[src/rtl/sdram_rw_arbiter.sv]
// Shares one SDRAM command port between the UART write FIFO drain, the TFT
// read FIFO refill and auto-refresh. Also owns the frame address counters.
module sdram_rw_arbiter #(
    parameter int BURST_LEN = 8,
    parameter int IMG_WORDS = 1000,
    parameter int ADDR_W    = 22,
    parameter int CNT_W     = 10,
    parameter int BASE_ADDR = 0
) (
    input  logic              Clk,
    input  logic              Rst,
    input  logic              init_done,
    input  logic              ref_tick,
    input  logic [CNT_W-1:0]  wr_level,
    input  logic [CNT_W-1:0]  rd_space,
    input  logic              cmd_ack,
    input  logic              cmd_done,
    output logic              cmd_wr,
    output logic              cmd_rd,
    output logic              cmd_ref,
    output logic [ADDR_W-1:0] cmd_addr,
    output logic [CNT_W-1:0]  cmd_len,
    output logic              frame_valid,
    output logic              frame_start,
    output logic              ref_overrun,
    output logic              busy
);

    localparam int PTR_W = $clog2(IMG_WORDS + 1);

    typedef enum logic [2:0] {
        S_IDLE = 3'd0,
        S_ARB  = 3'd1,
        S_REF  = 3'd2,
        S_WR   = 3'd3,
        S_RD   = 3'd4,
        S_WAIT = 3'd5
    } state_t;

    typedef enum logic [1:0] {
        OP_REF = 2'd0,
        OP_WR  = 2'd1,
        OP_RD  = 2'd2
    } op_t;

    // A burst never crosses the end of the frame, so the last one may be short.
    function automatic logic [CNT_W-1:0] burst_len(input logic [PTR_W-1:0] p);
        int rem;
        rem = IMG_WORDS - int'(p);
        if (rem < BURST_LEN) begin
            return CNT_W'(rem);
        end else begin
            return CNT_W'(BURST_LEN);
        end
    endfunction

    state_t            state_r, state_nx_s;
    op_t               cur_op_r, last_grant_r, grant_op_s;
    logic              grant_s, ack_s, fin_s;
    logic [PTR_W-1:0]  wr_ptr_r, rd_ptr_r;
    logic [PTR_W:0]    wr_sum_s, rd_sum_s;
    logic [CNT_W-1:0]  wr_len_s, rd_len_s;
    logic              wr_need_s, rd_need_s;
    logic              ref_pend_r, ref_overrun_r, frame_valid_r, frame_start_r;
    logic              cmd_wr_r, cmd_rd_r, cmd_ref_r, busy_r;
    logic [ADDR_W-1:0] cmd_addr_r;
    logic [CNT_W-1:0]  cmd_len_r;

    assign wr_len_s  = burst_len(wr_ptr_r);
    assign rd_len_s  = burst_len(rd_ptr_r);
    assign wr_need_s = (wr_level >= wr_len_s);
    assign rd_need_s = frame_valid_r && (rd_space >= rd_len_s);
    assign wr_sum_s  = {1'b0, wr_ptr_r} + (PTR_W+1)'(wr_len_s);
    assign rd_sum_s  = {1'b0, rd_ptr_r} + (PTR_W+1)'(rd_len_s);

    assign cmd_wr      = cmd_wr_r;
    assign cmd_rd      = cmd_rd_r;
    assign cmd_ref     = cmd_ref_r;
    assign cmd_addr    = cmd_addr_r;
    assign cmd_len     = cmd_len_r;
    assign frame_valid = frame_valid_r;
    assign frame_start = frame_start_r;
    assign ref_overrun = ref_overrun_r;
    assign busy        = busy_r;

    // Next-state decode, grant selection and ack/completion detection.
    always_comb begin
        state_nx_s = state_r;
        grant_s    = 1'b0;
        grant_op_s = OP_REF;
        ack_s      = 1'b0;
        fin_s      = 1'b0;
        case (state_r)
            S_IDLE: begin
                if (init_done) begin
                    state_nx_s = S_ARB;
                end else begin
                    state_nx_s = S_IDLE;
                end
            end
            S_ARB: begin
                if (ref_pend_r) begin
                    grant_s    = 1'b1;
                    grant_op_s = OP_REF;
                    state_nx_s = S_REF;
                end else if (wr_need_s && rd_need_s) begin
                    grant_s = 1'b1;
                    if (last_grant_r == OP_WR) begin
                        grant_op_s = OP_RD;
                        state_nx_s = S_RD;
                    end else begin
                        grant_op_s = OP_WR;
                        state_nx_s = S_WR;
                    end
                end else if (wr_need_s) begin
                    grant_s    = 1'b1;
                    grant_op_s = OP_WR;
                    state_nx_s = S_WR;
                end else if (rd_need_s) begin
                    grant_s    = 1'b1;
                    grant_op_s = OP_RD;
                    state_nx_s = S_RD;
                end else begin
                    state_nx_s = S_ARB;
                end
            end
            S_REF, S_WR, S_RD: begin
                if (cmd_ack) begin
                    ack_s = 1'b1;
                    // Same-cycle done is treated as ack immediately followed by done.
                    if (cmd_done) begin
                        fin_s      = 1'b1;
                        state_nx_s = S_ARB;
                    end else begin
                        state_nx_s = S_WAIT;
                    end
                end else begin
                    state_nx_s = state_r;
                end
            end
            S_WAIT: begin
                if (cmd_done) begin
                    fin_s      = 1'b1;
                    state_nx_s = S_ARB;
                end else begin
                    state_nx_s = S_WAIT;
                end
            end
            default: begin
                state_nx_s = S_IDLE;
            end
        endcase
    end

    // State register and busy flag.
    always_ff @(posedge Clk or posedge Rst) begin
        if (Rst) begin
            state_r <= S_IDLE;
            busy_r  <= 1'b0;
        end else begin
            state_r <= state_nx_s;
            busy_r  <= !((state_nx_s == S_IDLE) || (state_nx_s == S_ARB));
        end
    end

    // Refresh pending and sticky overrun tracking.
    always_ff @(posedge Clk or posedge Rst) begin
        if (Rst) begin
            ref_pend_r    <= 1'b0;
            ref_overrun_r <= 1'b0;
        end else begin
            ref_pend_r <= ref_tick || (ref_pend_r && !(ack_s && (state_r == S_REF)));
            if (ref_tick && ref_pend_r && !(ack_s && (state_r == S_REF))) begin
                ref_overrun_r <= 1'b1;
            end else begin
                ref_overrun_r <= ref_overrun_r;
            end
        end
    end

    // Command request registers: loaded on grant, dropped on ack.
    always_ff @(posedge Clk or posedge Rst) begin
        if (Rst) begin
            cmd_wr_r     <= 1'b0;
            cmd_rd_r     <= 1'b0;
            cmd_ref_r    <= 1'b0;
            cmd_addr_r   <= {ADDR_W{1'b0}};
            cmd_len_r    <= {CNT_W{1'b0}};
            cur_op_r     <= OP_REF;
            last_grant_r <= OP_RD;
        end else if (grant_s) begin
            cur_op_r  <= grant_op_s;
            cmd_wr_r  <= (grant_op_s == OP_WR);
            cmd_rd_r  <= (grant_op_s == OP_RD);
            cmd_ref_r <= (grant_op_s == OP_REF);
            case (grant_op_s)
                OP_WR: begin
                    cmd_addr_r <= ADDR_W'(BASE_ADDR) + ADDR_W'(wr_ptr_r);
                    cmd_len_r  <= wr_len_s;
                end
                OP_RD: begin
                    cmd_addr_r <= ADDR_W'(BASE_ADDR) + ADDR_W'(rd_ptr_r);
                    cmd_len_r  <= rd_len_s;
                end
                default: begin
                    cmd_addr_r <= {ADDR_W{1'b0}};
                    cmd_len_r  <= {CNT_W{1'b0}};
                end
            endcase
        end else if (ack_s) begin
            cmd_wr_r  <= 1'b0;
            cmd_rd_r  <= 1'b0;
            cmd_ref_r <= 1'b0;
            if (cur_op_r != OP_REF) begin
                last_grant_r <= cur_op_r;
            end else begin
                last_grant_r <= last_grant_r;
            end
        end else begin
            cmd_wr_r  <= cmd_wr_r;
            cmd_rd_r  <= cmd_rd_r;
            cmd_ref_r <= cmd_ref_r;
        end
    end

    // Frame pointers, frame_valid and the read-wrap pulse, advanced on completion.
    always_ff @(posedge Clk or posedge Rst) begin
        if (Rst) begin
            wr_ptr_r      <= {PTR_W{1'b0}};
            rd_ptr_r      <= {PTR_W{1'b0}};
            frame_valid_r <= 1'b0;
            frame_start_r <= 1'b0;
        end else begin
            frame_start_r <= 1'b0;
            if (fin_s && (cur_op_r == OP_WR)) begin
                if (wr_sum_s == (PTR_W+1)'(IMG_WORDS)) begin
                    wr_ptr_r      <= {PTR_W{1'b0}};
                    frame_valid_r <= 1'b1;
                end else begin
                    wr_ptr_r <= wr_sum_s[PTR_W-1:0];
                end
            end else if (fin_s && (cur_op_r == OP_RD)) begin
                if (rd_sum_s == (PTR_W+1)'(IMG_WORDS)) begin
                    rd_ptr_r      <= {PTR_W{1'b0}};
                    frame_start_r <= 1'b1;
                end else begin
                    rd_ptr_r <= rd_sum_s[PTR_W-1:0];
                end
            end else begin
                wr_ptr_r <= wr_ptr_r;
                rd_ptr_r <= rd_ptr_r;
            end
        end
    end

endmodule

[config.mk]
export PLATFORM = asap7
export DESIGN_NAME = sdram_rw_arbiter
export DESIGN_NICKNAME = d
export VERILOG_FILES = /design/src/rtl/sdram_rw_arbiter.sv
export SDC_FILE = /design/constraint.sdc
export NUM_CORES = 1
export LEC_CHECK = 0
export BUFFER_PORTS_ARGS = -buffer_cell BUFx2_ASAP7_75t_R
export CAP_MARGIN = 20
export CELL_PAD_IN_SITES_DETAIL_PLACEMENT = 0
export CELL_PAD_IN_SITES_GLOBAL_PLACEMENT = 2
export CORE_ASPECT_RATIO = 1.2
export CORE_MARGIN = 3
export CORE_UTILIZATION = 38
export CORNER = BC
export DETAILED_ROUTE_END_ITERATION = 8
export PLACE_DENSITY = 0.9
export RECOVER_POWER = 50
export SLEW_MARGIN = 20
export SYNTH_ARGS = -nofsm -noshare
export SYNTH_HDL_FRONTEND = slang
export SYNTH_SLANG_ARGS = --single-unit
[constraint.sdc]
# times in ps, capacitances in fF
create_clock -name Clk -period 390 [get_ports Clk]
set_input_delay 78 -clock Clk [delete_from_list [all_inputs] [get_ports Clk]]
set_output_delay 78 -clock Clk [all_outputs]
set_load 1 [all_outputs]
# --- Word-level counts from Yosys, hierarchy flattened ---
# Index checks and enable logic that the tools add are counted.
totals:
  register_bits: 67
  output_inout_bits: 39
  wordCells: 97
classes:
  add_sub_neg: 4
  magnitude_cmp: 4
  n_eq_ne: 13
  mux: 38
  n_bitwise: 2
  n_reduce_logical: 21
ops:
  columns: ["operator", "count"]
  rows:
  - ["$mux W10", 4]
  - ["$pmux W10 S2", 2]
  - ["$add A10 B10 Y11", 2]
  - ["$eq A11 B10 Y1 const B", 2]
  - ["$lt A11 B5 Y1 const B", 2]
  - ["$sub A10 B10 Y11 const A", 2]
  - ["$mux W3", 7]
  - ["$ge A10 B10 Y1", 2]
  - ["$mux W1", 17]
  - ["$mux W2", 6]
  - ["$pmux W3 S4", 1]
  - ["$logic_and A1 B1 Y1", 8]
  - ["$eq A2 B1 Y1 const B", 3]
  - ["$eq A3 B1 Y1 const B", 2]
  - ["$eq A3 B2 Y1 const B", 2]
  - ["$eq A3 B3 Y1 const B", 2]
  - ["$logic_not A3 Y1", 2]
  - ["$eq A2 B2 Y1 const B", 2]
  - ["$reduce_and A2 Y1", 2]
  - ["$reduce_bool A2 Y1", 2]
  - ["$reduce_and A3 Y1", 1]
  - ["$reduce_or A3 Y1", 1]
  - ["$logic_not A1 Y1", 2]
  - ["$logic_not A2 Y1", 1]
  - ["other kinds (3)", 5]

# --- Longest topological paths before layout ---
# Gate-level depths: netlist of run 1.
logic_depth:
  word_depth: 13
  ltp_mapped: 13
  depth_no_buf: 11

# --- Least setup slack after synthesis of run 1 ---
# OpenSTA, ideal clock, no wires.
synth_timing:
  path_type: "register -> register"
  from: "register wr_ptr_r[8]"
  to: "register wr_ptr_r[3]"
  arrival_time_ps: 315.2
  setup_slack_ps: 69.3
  path_stages_with_launch: 13
  path_buffers: 2
  cell_sequence: "DFFASRHQNx1 > BUFx6f > OR5x1 > BUFx6f > AO21x2 > NOR2x1 > FAx1 > INVx1 > OR3x1 > OR4x1 > AO21x1 > OA211x2 > AO21x1"
synth_via:
  elab_chain_len: 6
synth_rtl:
  columns: ["element", "line_no", "text"]
  rows:
  - ["start: declaration", "60", "logic [PTR_W-1:0] wr_ptr_r, rd_ptr_r;"]
  - ["start signal: assignment", "229", "wr_ptr_r <= {PTR_W{1'b0}};"]
  - ["start signal: assignment", "237", "wr_ptr_r <= {PTR_W{1'b0}};"]
  - ["start signal: assignment", "240", "wr_ptr_r <= wr_sum_s[PTR_W-1:0];"]
  - ["$sub A10 B10 Y11", "49", "rem = IMG_WORDS - int'(p);"]
  - ["$lt A11 B5 Y1", "50", "if (rem < BURST_LEN) begin"]
  - ["$mux W10", "50", null]
  - ["$add A10 B10 Y11 (*)", "73", "assign wr_sum_s = {1'b0, wr_ptr_r} + (PTR_W+1)'(wr_len_s);"]
  - ["$eq A11 B10 Y1", "236", "if (wr_sum_s == (PTR_W+1)'(IMG_WORDS)) begin"]
  - ["$mux W10 (*)", "236", null]
# Every way passes the cells marked *; elsewhere a longest branch is shown, timed or not.
# A chain may end at the register's enable or synchronous reset.

# --- Worst setup path in the final report of run 1 ---
layout_timing:
  from: "register rd_ptr_r[6]"
  to: "register cmd_len_r[0], in the netlist cmd_len[0]"
layout_via:
  elab_chain_len: 12
layout_rtl:
  columns: ["element", "line_no", "text"]
  rows:
  - ["start: declaration", "60", null]
  - ["start signal: assignment", "230", "rd_ptr_r <= {PTR_W{1'b0}};"]
  - ["start signal: assignment", "244", "rd_ptr_r <= {PTR_W{1'b0}};"]
  - ["start signal: assignment", "247", "rd_ptr_r <= rd_sum_s[PTR_W-1:0];"]
  - ["$sub A10 B10 Y11 (*)", "49", null]
  - ["$lt A11 B5 Y1", "50", null]
  - ["$mux W10 (*)", "50", null]
  - ["$ge A10 B10 Y1", "72", "assign rd_need_s = frame_valid_r && (rd_space >= rd_len_s);"]
  - ["$logic_and A1 B1 Y1", "72", null]
  - ["$mux W2", "119", "end else if (rd_need_s) begin"]
  - ["$mux W2", "115", "end else if (wr_need_s) begin"]
  - ["$mux W2", "106", "end else if (wr_need_s && rd_need_s) begin"]
  - ["$mux W2", "102", "if (ref_pend_r) begin"]
  - ["$mux W2", "93", "case (state_r)"]
  - ["$eq A2 B2 Y1 or $eq A2 B1 Y1 (tied branches)", "196", "case (grant_op_s)"]
  - ["$pmux W10 S2", "196", null]
  - ["end signal: assignment", "199", "cmd_len_r <= wr_len_s;"]
  - ["end signal: assignment", "203", "cmd_len_r <= rd_len_s;"]
  - ["end signal: assignment", "207", "cmd_len_r <= {CNT_W{1'b0}};"]
  - ["end: declaration", "67", "logic [CNT_W-1:0] cmd_len_r;"]
# Marks and branches as above.

==> results of run 1 <==
==> path summary, 6_finish.rpt <==
path                            slack [ps]  cells after the start              end
worst max-delay path                    51                      8       cmd_len[0]
worst min-delay path                    40                      1  last_grant_r[1]
worst max register to register          51                      8       cmd_len[0]
worst min register to register          40                      1  last_grant_r[1]
max in group asynchronous              256                      3      cmd_addr[5]
min in group asynchronous               56                      2           cmd_rd
==> cell usage in the layout (no fill, tap or decap), types with 9 or more instances in the layout <==
master	count
TIELOx1	12
OR2x2	10
AND3x1	9
XNOR2x2	11
NAND2x1	21
BUFx2	55
NOR2x1	15
AND2x2	11
INVx1	60
DFFASRHQNx1	51
OA211x2	15
AO21x1	20
OR3x1	14
TIEHIx1	51
OA21x2	11
AND4x1	12
==> cells in the mapped netlist, types with 2 or more instances <==
master       count
AO211x2          3
AO221x1          2
AO31x2           3
AO221x2          4
NOR3x1           3
OR3x1           14
XOR2x2           3
BUFx2           25
AND4x1          12
NAND2x1         21
INVx1           60
OA22x2           4
OAI21x1          7
AO21x1          20
OR2x2           10
DFFASRHQNx1     51
OR5x1            4
XNOR2x2         11
AND5x1           3
AND3x1           9
BUFx3            2
OA31x2           3
OA21x2          11
OA211x2         15
AO32x2           2
AND2x2          11
AO21x2           2
AO222x2          8
OR4x1            4
AO32x1           3
NOR2x1          15
AOI21x1          8
AO22x1           2
BUFx6f           4
==> state kept, by name, indices dropped and copies added (netlist names), 2 cells and up <==
signal        flops
cmd_addr         10
rd_ptr_r         10
wr_ptr_r         10
cmd_len           6
state_r           3
cur_op_r          2
last_grant_r      2
==> critical path: cells and delay by family, from the launching register on <==
family / cells / cell delay [ps]
simple gates: 4 / 143
compound gates: 4 / 118
flops: 1 / 60
==> metrics by stage <==
step | power [mW] | hold slack, ps | cells | instance area, um2 | util (%)
2_1_floorplan | 0.434 | 38.2 | 434 | 53.8 | -
3_3_place_gp | 0.473 | 39.3 | 551 | 58.0 | 44.4
3_5_place_dp | 0.475 | 39.9 | 551 | 58.0 | 44.4
4_1_cts | 0.575 | 40.0 | 559 | 58.8 | 44.9
5_1_grt | 0.593 | 41.7 | 559 | 58.7 | 44.9
6_report | 0.572 | 40.1 | 559 | 58.7 | 44.9
==> per-layer routing <==
| metal | GRT usage, % | up-vias | share of wire, % |
|---|---|---|---|
| M7 | 0 | - | 0 |
| M6 | 0 | 0 | 0 |
| M5 | 1.91 | 0 | 5.5 |
| M4 | 1.75 | 46 | 9.8 |
| M3 | 9.73 | 180 | 49 |
| M2 | 9.34 | 2090 | 36 |
| M1 | - | 1411 | - |
==> area by class of cell <==
type | instances | area, um2
clock buffers | 6 | 0.583
multi-input cells | 228 | 26.4
well taps | 92 | 2.68
fillers | 701 | 72.1
repair buffers | 57 | 4.20
tie cells | 63 | 2.76
clock inverters | 2 | 0.146
inverters | 60 | 2.62
flip-flops and latches | 51 | 19.3
==> kinds of logic (layout without fill, tap and decap cells) <==
group | count (synthesis) | in the layout | synth area share (%)
buf+inv | 92 | 125 | 10.4
flops | 51 | 51 | 37.8
simple gates | 111 | 111 | 21.0
xor+xnor | 14 | 14 | 4.39
fa+ha+maj | 2 | 2 | 0.656
compound gates | 101 | 101 | 25.6
other cells | 2 | 63 | 0.171
==> where the power goes <==
| part | internal (mW) | switching [mW] |
|---|---|---|
| registers | 0.201 | 0.0300 |
| clock network | 0.0371 | 0.0653 |
| logic | 0.107 | 0.131 |
| total | 0.345 | 0.226 |
==> qor.txt, run 1 <==
Worst Path Max Fanout: 21
ANT cells: 0
CTS Hold Bufs: 0
Critical path origin: rd_ptr_r[6]
Max Cap Viol: 0
Slew Viols, Final: 0
Max Clk Rate: 2950 MHz
post-synth top area cell: DFFASRHQNx1
PD cells: 9730 mW/mm2
Arr. time, crit path: 371 ps
main area contributors after synthesis: DFFASRHQNx1 (38%), INVx1 (5.1%), NAND2x1 (3.6%), BUFx2 (3.6%), XNOR2x2 (3.4%)
syn_area_per_cell: 0.137 um2
register area share after synthesis: 37.8%
drc violations: 0
starting density of the core: 39.1%
Antenna Nets Post-Route: 0
later-pin clock latency in the skew report: 46 ps
Resize count post-CTS: 0
CP peak stage delay: 63 ps
Rows: 46
library cells used by synthesis: 48
Crit Path Class: flip-flop to flip-flop
RSZ-0062 raised after global routing: false
Async S/R FF share, synth: 100%
post-DP HPWL: 1.02 mm
share of layout cells above drive strength 1: 34.5%
GRT overflow: 0
Worst IR Drop VDD: 2.77 mV
Setup TNS: 0 ps
total core area: 131 um2
Synth Instances: 373
number of synthesized register bits: 51
crit-path cells: OR5x1 -> AO21x1 -> OAI21x1 -> NOR2x1 -> AO31x2 -> OR4x1 -> NAND2x2 -> OA31x2
slew of the pin with the lowest slew margin: 107 ps
Area Overhead vs Synth: 14.8%
Avg WL per Cell: 2.21 um
leakage power: 30.5 nW
crit end category: flip-flop
CP max-delay cell: OR5x1
Via-to-Cell Ratio: 6.67
max_slew headroom: 66.5%
Die Y-Extent: 18.7 um
Hold Path Origin: last_grant_r[1]
Num Clock Sinks: 51
Final Hold Viols: 0
fin crit share: 87.0%
pre-CTS setup slack: 56.5 ps
pin count of the biggest net entering global routing: 23
drt first pass iters: 3
# setup viols final: 0
M4 wire len: 121 um
M3 wire len: 600 um
DR iter-0 viols: 74
post-route setup slack: 50.8 ps
DRT Wirelength: 1.23 mm
Routability Congestion: 0.547
prevailing post-synth register cell: DFFASRHQNx1
Reg clk slew, reported paths: 21 ps
Post-CTS Setup Bufs: 0
cell area after synthesis: 51.1 um2
Req. time, crit path: 421 ps
Total Die Area: 310 um2
final worst path period need: 339 ps
Ports: 65
CTS Buf Count: 5
M2 WL: 444 um
HP Class: flip-flop to flip-flop
gr usage total: 4.69%
CTS tree: done
port buffer count: 52
startpoint types: flip-flop
first-pass GRT wire length: 1.87 mm
die outline width: 16.6 um
CTS Root Cell: BUFx4
synth warn: 1
H-tree levels: 2
Bufs on Longest Clock Path: 2
top cell type's share of synthesized area: 37.8%
layout net count: 493
vias: 3727
vias in the first global route: 3371
worst clock skew: 3.99 ps
status: finished, final reports clean
Reg-to-Reg Start: rd_ptr_r[6]
No activity file was read; power rests on OpenSTA's default activity.
==> run 2: changes to the inputs <==
Settings changed: CELL_PAD_IN_SITES_DETAIL_PLACEMENT 0 to 2.
==> run 2 against run 1 <==
Against the previous run: global-route usage rose by 0.45 points; worst hold slack better by 0.24 ps; clock skew up 0.35 ps; sequential share of layout area barely moved; setup slack lost 0.93 ps; maximum frequency fell by 0.27%; non-clock buffer count unchanged; final area hardly changed; total power rose by 0.95%; register-to-register slack about the same; highest routed layer unchanged.
==> qor.txt, run 2 (synthesized netlist as in run 1, its figures left out) <==
layout net count: 493 (unchanged)
Max Clk Rate: 2940 MHz (-0.27%)
Req. time, crit path: 423 ps (about the same)
CP peak stage delay: 65 ps (+2 ps)
Reg-to-Reg Start: rd_ptr_r[6]
crit end category: flip-flop
pin count of the biggest net entering global routing: 23 (unchanged)
leakage power: 30.6 nW (+0.16%)
Num Clock Sinks: 51 (unchanged)
cell area after layout: 58.8 um2 (about the same)
Ports: 65 (unchanged)
worst clock skew: 4.34 ps (+0.355 ps)
M2 WL: 480 um (+8.1%)
fin crit share: 87.2% (+0.24 points)
Antenna Nets Post-Route: 0 (unchanged)
Reg clk slew, reported paths: 21 ps (about the same)
CP max-delay cell: OR5x1
post-DP HPWL: 1.14 mm (+11%)
Post-DP Area: 58.0 um2 (unchanged)
Worst IR Drop VDD: 2.77 mV (+0.12%)
Rows: 46 (unchanged)
DR iter-0 viols: 50 (-32%)
CTS Hold Bufs: 0 (unchanged)
Routability Congestion: 0.547 (unchanged)
drt first pass iters: 4 (+1)
GRT overflow: 0 (unchanged)
DRT Wirelength: 1.34 mm (+8.9%)
later-pin clock latency in the skew report: 46 ps (about the same)
Worst R2R End: cmd_addr[6]
Crit Path Class: flip-flop to flip-flop
port buffer count: 52 (unchanged)
slew of the pin with the lowest slew margin: 109 ps (+1.59 ps)
CTS Root Cell: BUFx4
Final Hold Viols: 0 (unchanged)
commonest non-fill, non-tap cell in the layout: INVx1
# setup viols final: 0 (unchanged)
vias in the first global route: 3786 (+12%)
vias: 3805 (+2.1%)
flop2flop setup slack: 50 ps (about the same)
CP endpoint: cmd_addr[6]
CTS Buf Count: 5 (unchanged)
Area Overhead vs Synth: 14.9% (about the same)
Total Die Area: 310 um2 (unchanged)
starting density of the core: 39.1% (unchanged)
Arr. time, crit path: 373 ps (+2 ps)
crit-path cells: OR5x1 -> AO21x1 -> OAI21x1 -> NOR2x1 -> AO31x2 -> OR4x1 -> NAND2x2 -> AO221x2
share of layout cells above drive strength 1: 34.5% (unchanged)
RSZ-0062 raised after global routing: false
Slew Viols, Final: 0 (unchanged)
Worst Path Max Fanout: 21 (unchanged)
CTS tree: done
Max Cap Viol: 0 (unchanged)
total core area: 131 um2 (unchanged)
ANT cells: 0 (unchanged)
max_slew headroom: 66.0% (-0.50 points)
Post-CTS Setup Bufs: 0 (unchanged)
M3 wire len: 682 um (+14%)
first-pass GRT wire length: 2.05 mm (+9.8%)
startpoint types: flip-flop
R2R cell count: 8 (unchanged)
Bufs on Longest Clock Path: 2 (unchanged)
Setup TNS: 0 ps (unchanged)
final worst path period need: 340 ps (+0.933 ps)
M4 wire len: 109 um (-9.9%)
die outline width: 16.6 um (unchanged)
final design utilization: 44.9% (about the same)
Die Y-Extent: 18.7 um (unchanged)
drc violations: 0 (unchanged)
final hold slack: 40.3 ps (+0.244 ps)
Critical path origin: rd_ptr_r[6]
HP Class: flip-flop to flip-flop
Resize count post-CTS: 0 (unchanged)
status: finished, final reports clean
H-tree levels: 2 (unchanged)
commonest non-fill, non-tap cells in the layout: INVx1 (60), BUFx2 (55), DFFASRHQNx1 (51), TIEHIx1 (51), NAND2x1 (21)
PD cells: 9820 mW/mm2 (+0.87%)
gr usage total: 5.14% (+0.45 points)
Via-to-Cell Ratio: 6.81 (+2.1%)
Avg WL per Cell: 2.40 um (+8.9%)
-- run 2: cell count changes in the layout (fill, tap and decap cells not counted) --
cell / delta
INVx3: -2
INVx4: +1
INVx5: +1
-- run 2: worst min-delay path by stage --
| stage | from | to | depth (start not counted) |
|---|---|---|---|
| global placement | last_grant_r[1] | last_grant_r[1] | 1 |
| floorplan | last_grant_r[1] | last_grant_r[1] | 1 |
| global route | last_grant_r[1] | last_grant_r[1] | 1 |
| CTS | last_grant_r[1] | last_grant_r[1] | 1 |
| finish | last_grant_r[1] | last_grant_r[1] | 1 |
| detailed placement | last_grant_r[1] | last_grant_r[1] | 1 |
-- run 2: final cells by class --
cell class                      instances  area (um2)
Multi-Input combinational cell        228        26.4
Inverter                               60        2.62
Clock inverter                          2       0.190
Clock buffer                            6       0.583
Timing Repair Buffer                   57        4.20
Sequential cell                        51        19.3
Tie cell                               63        2.76
Tap cell                               92        2.68
Fill cell                             852        72.0
-- run 2: power by group --
group / total (mW) / internal, mW / leakage (nW) / switching, mW
registers: 0.232 / 0.201 / 5.61 / 0.0306
clock network: 0.106 / 0.0381 / 0.571 / 0.0681
logic: 0.239 / 0.107 / 24.4 / 0.132
total: 0.577 / 0.346 / 30.6 / 0.231
-- run 2: stage by stage --
| stage | instances | setup WS, ps | total power, mW |
|---|---|---|---|
| finish | 559 | 49.9 | 0.577 |
| detailed placement | 551 | 53.3 | 0.478 |
| global route | 559 | 41.8 | 0.600 |
| floorplan | 434 | 69.3 | 0.434 |
| global placement | 551 | 62.0 | 0.473 |
| CTS | 559 | 51.7 | 0.582 |
-- run 2: layer usage --
| metal | track usage, % | up-vias | share of wire (%) |
|---|---|---|---|
| M1 | - | 1411 | - |
| M2 | 9.83 | 2170 | 36 |
| M6 | 0 | 0 | 0 |
| M3 | 11.2 | 177 | 51 |
| M7 | 0 | - | 0 |
| M4 | 1.78 | 47 | 8.1 |
| M5 | 2.00 | 0 | 5.3 |
-- run 2: worst max-delay path, delay by kind of cell (launching register included) --
family / cells / cell delay (ps)
simple gates: 4 / 145
compound gates: 4 / 117
flops: 1 / 61
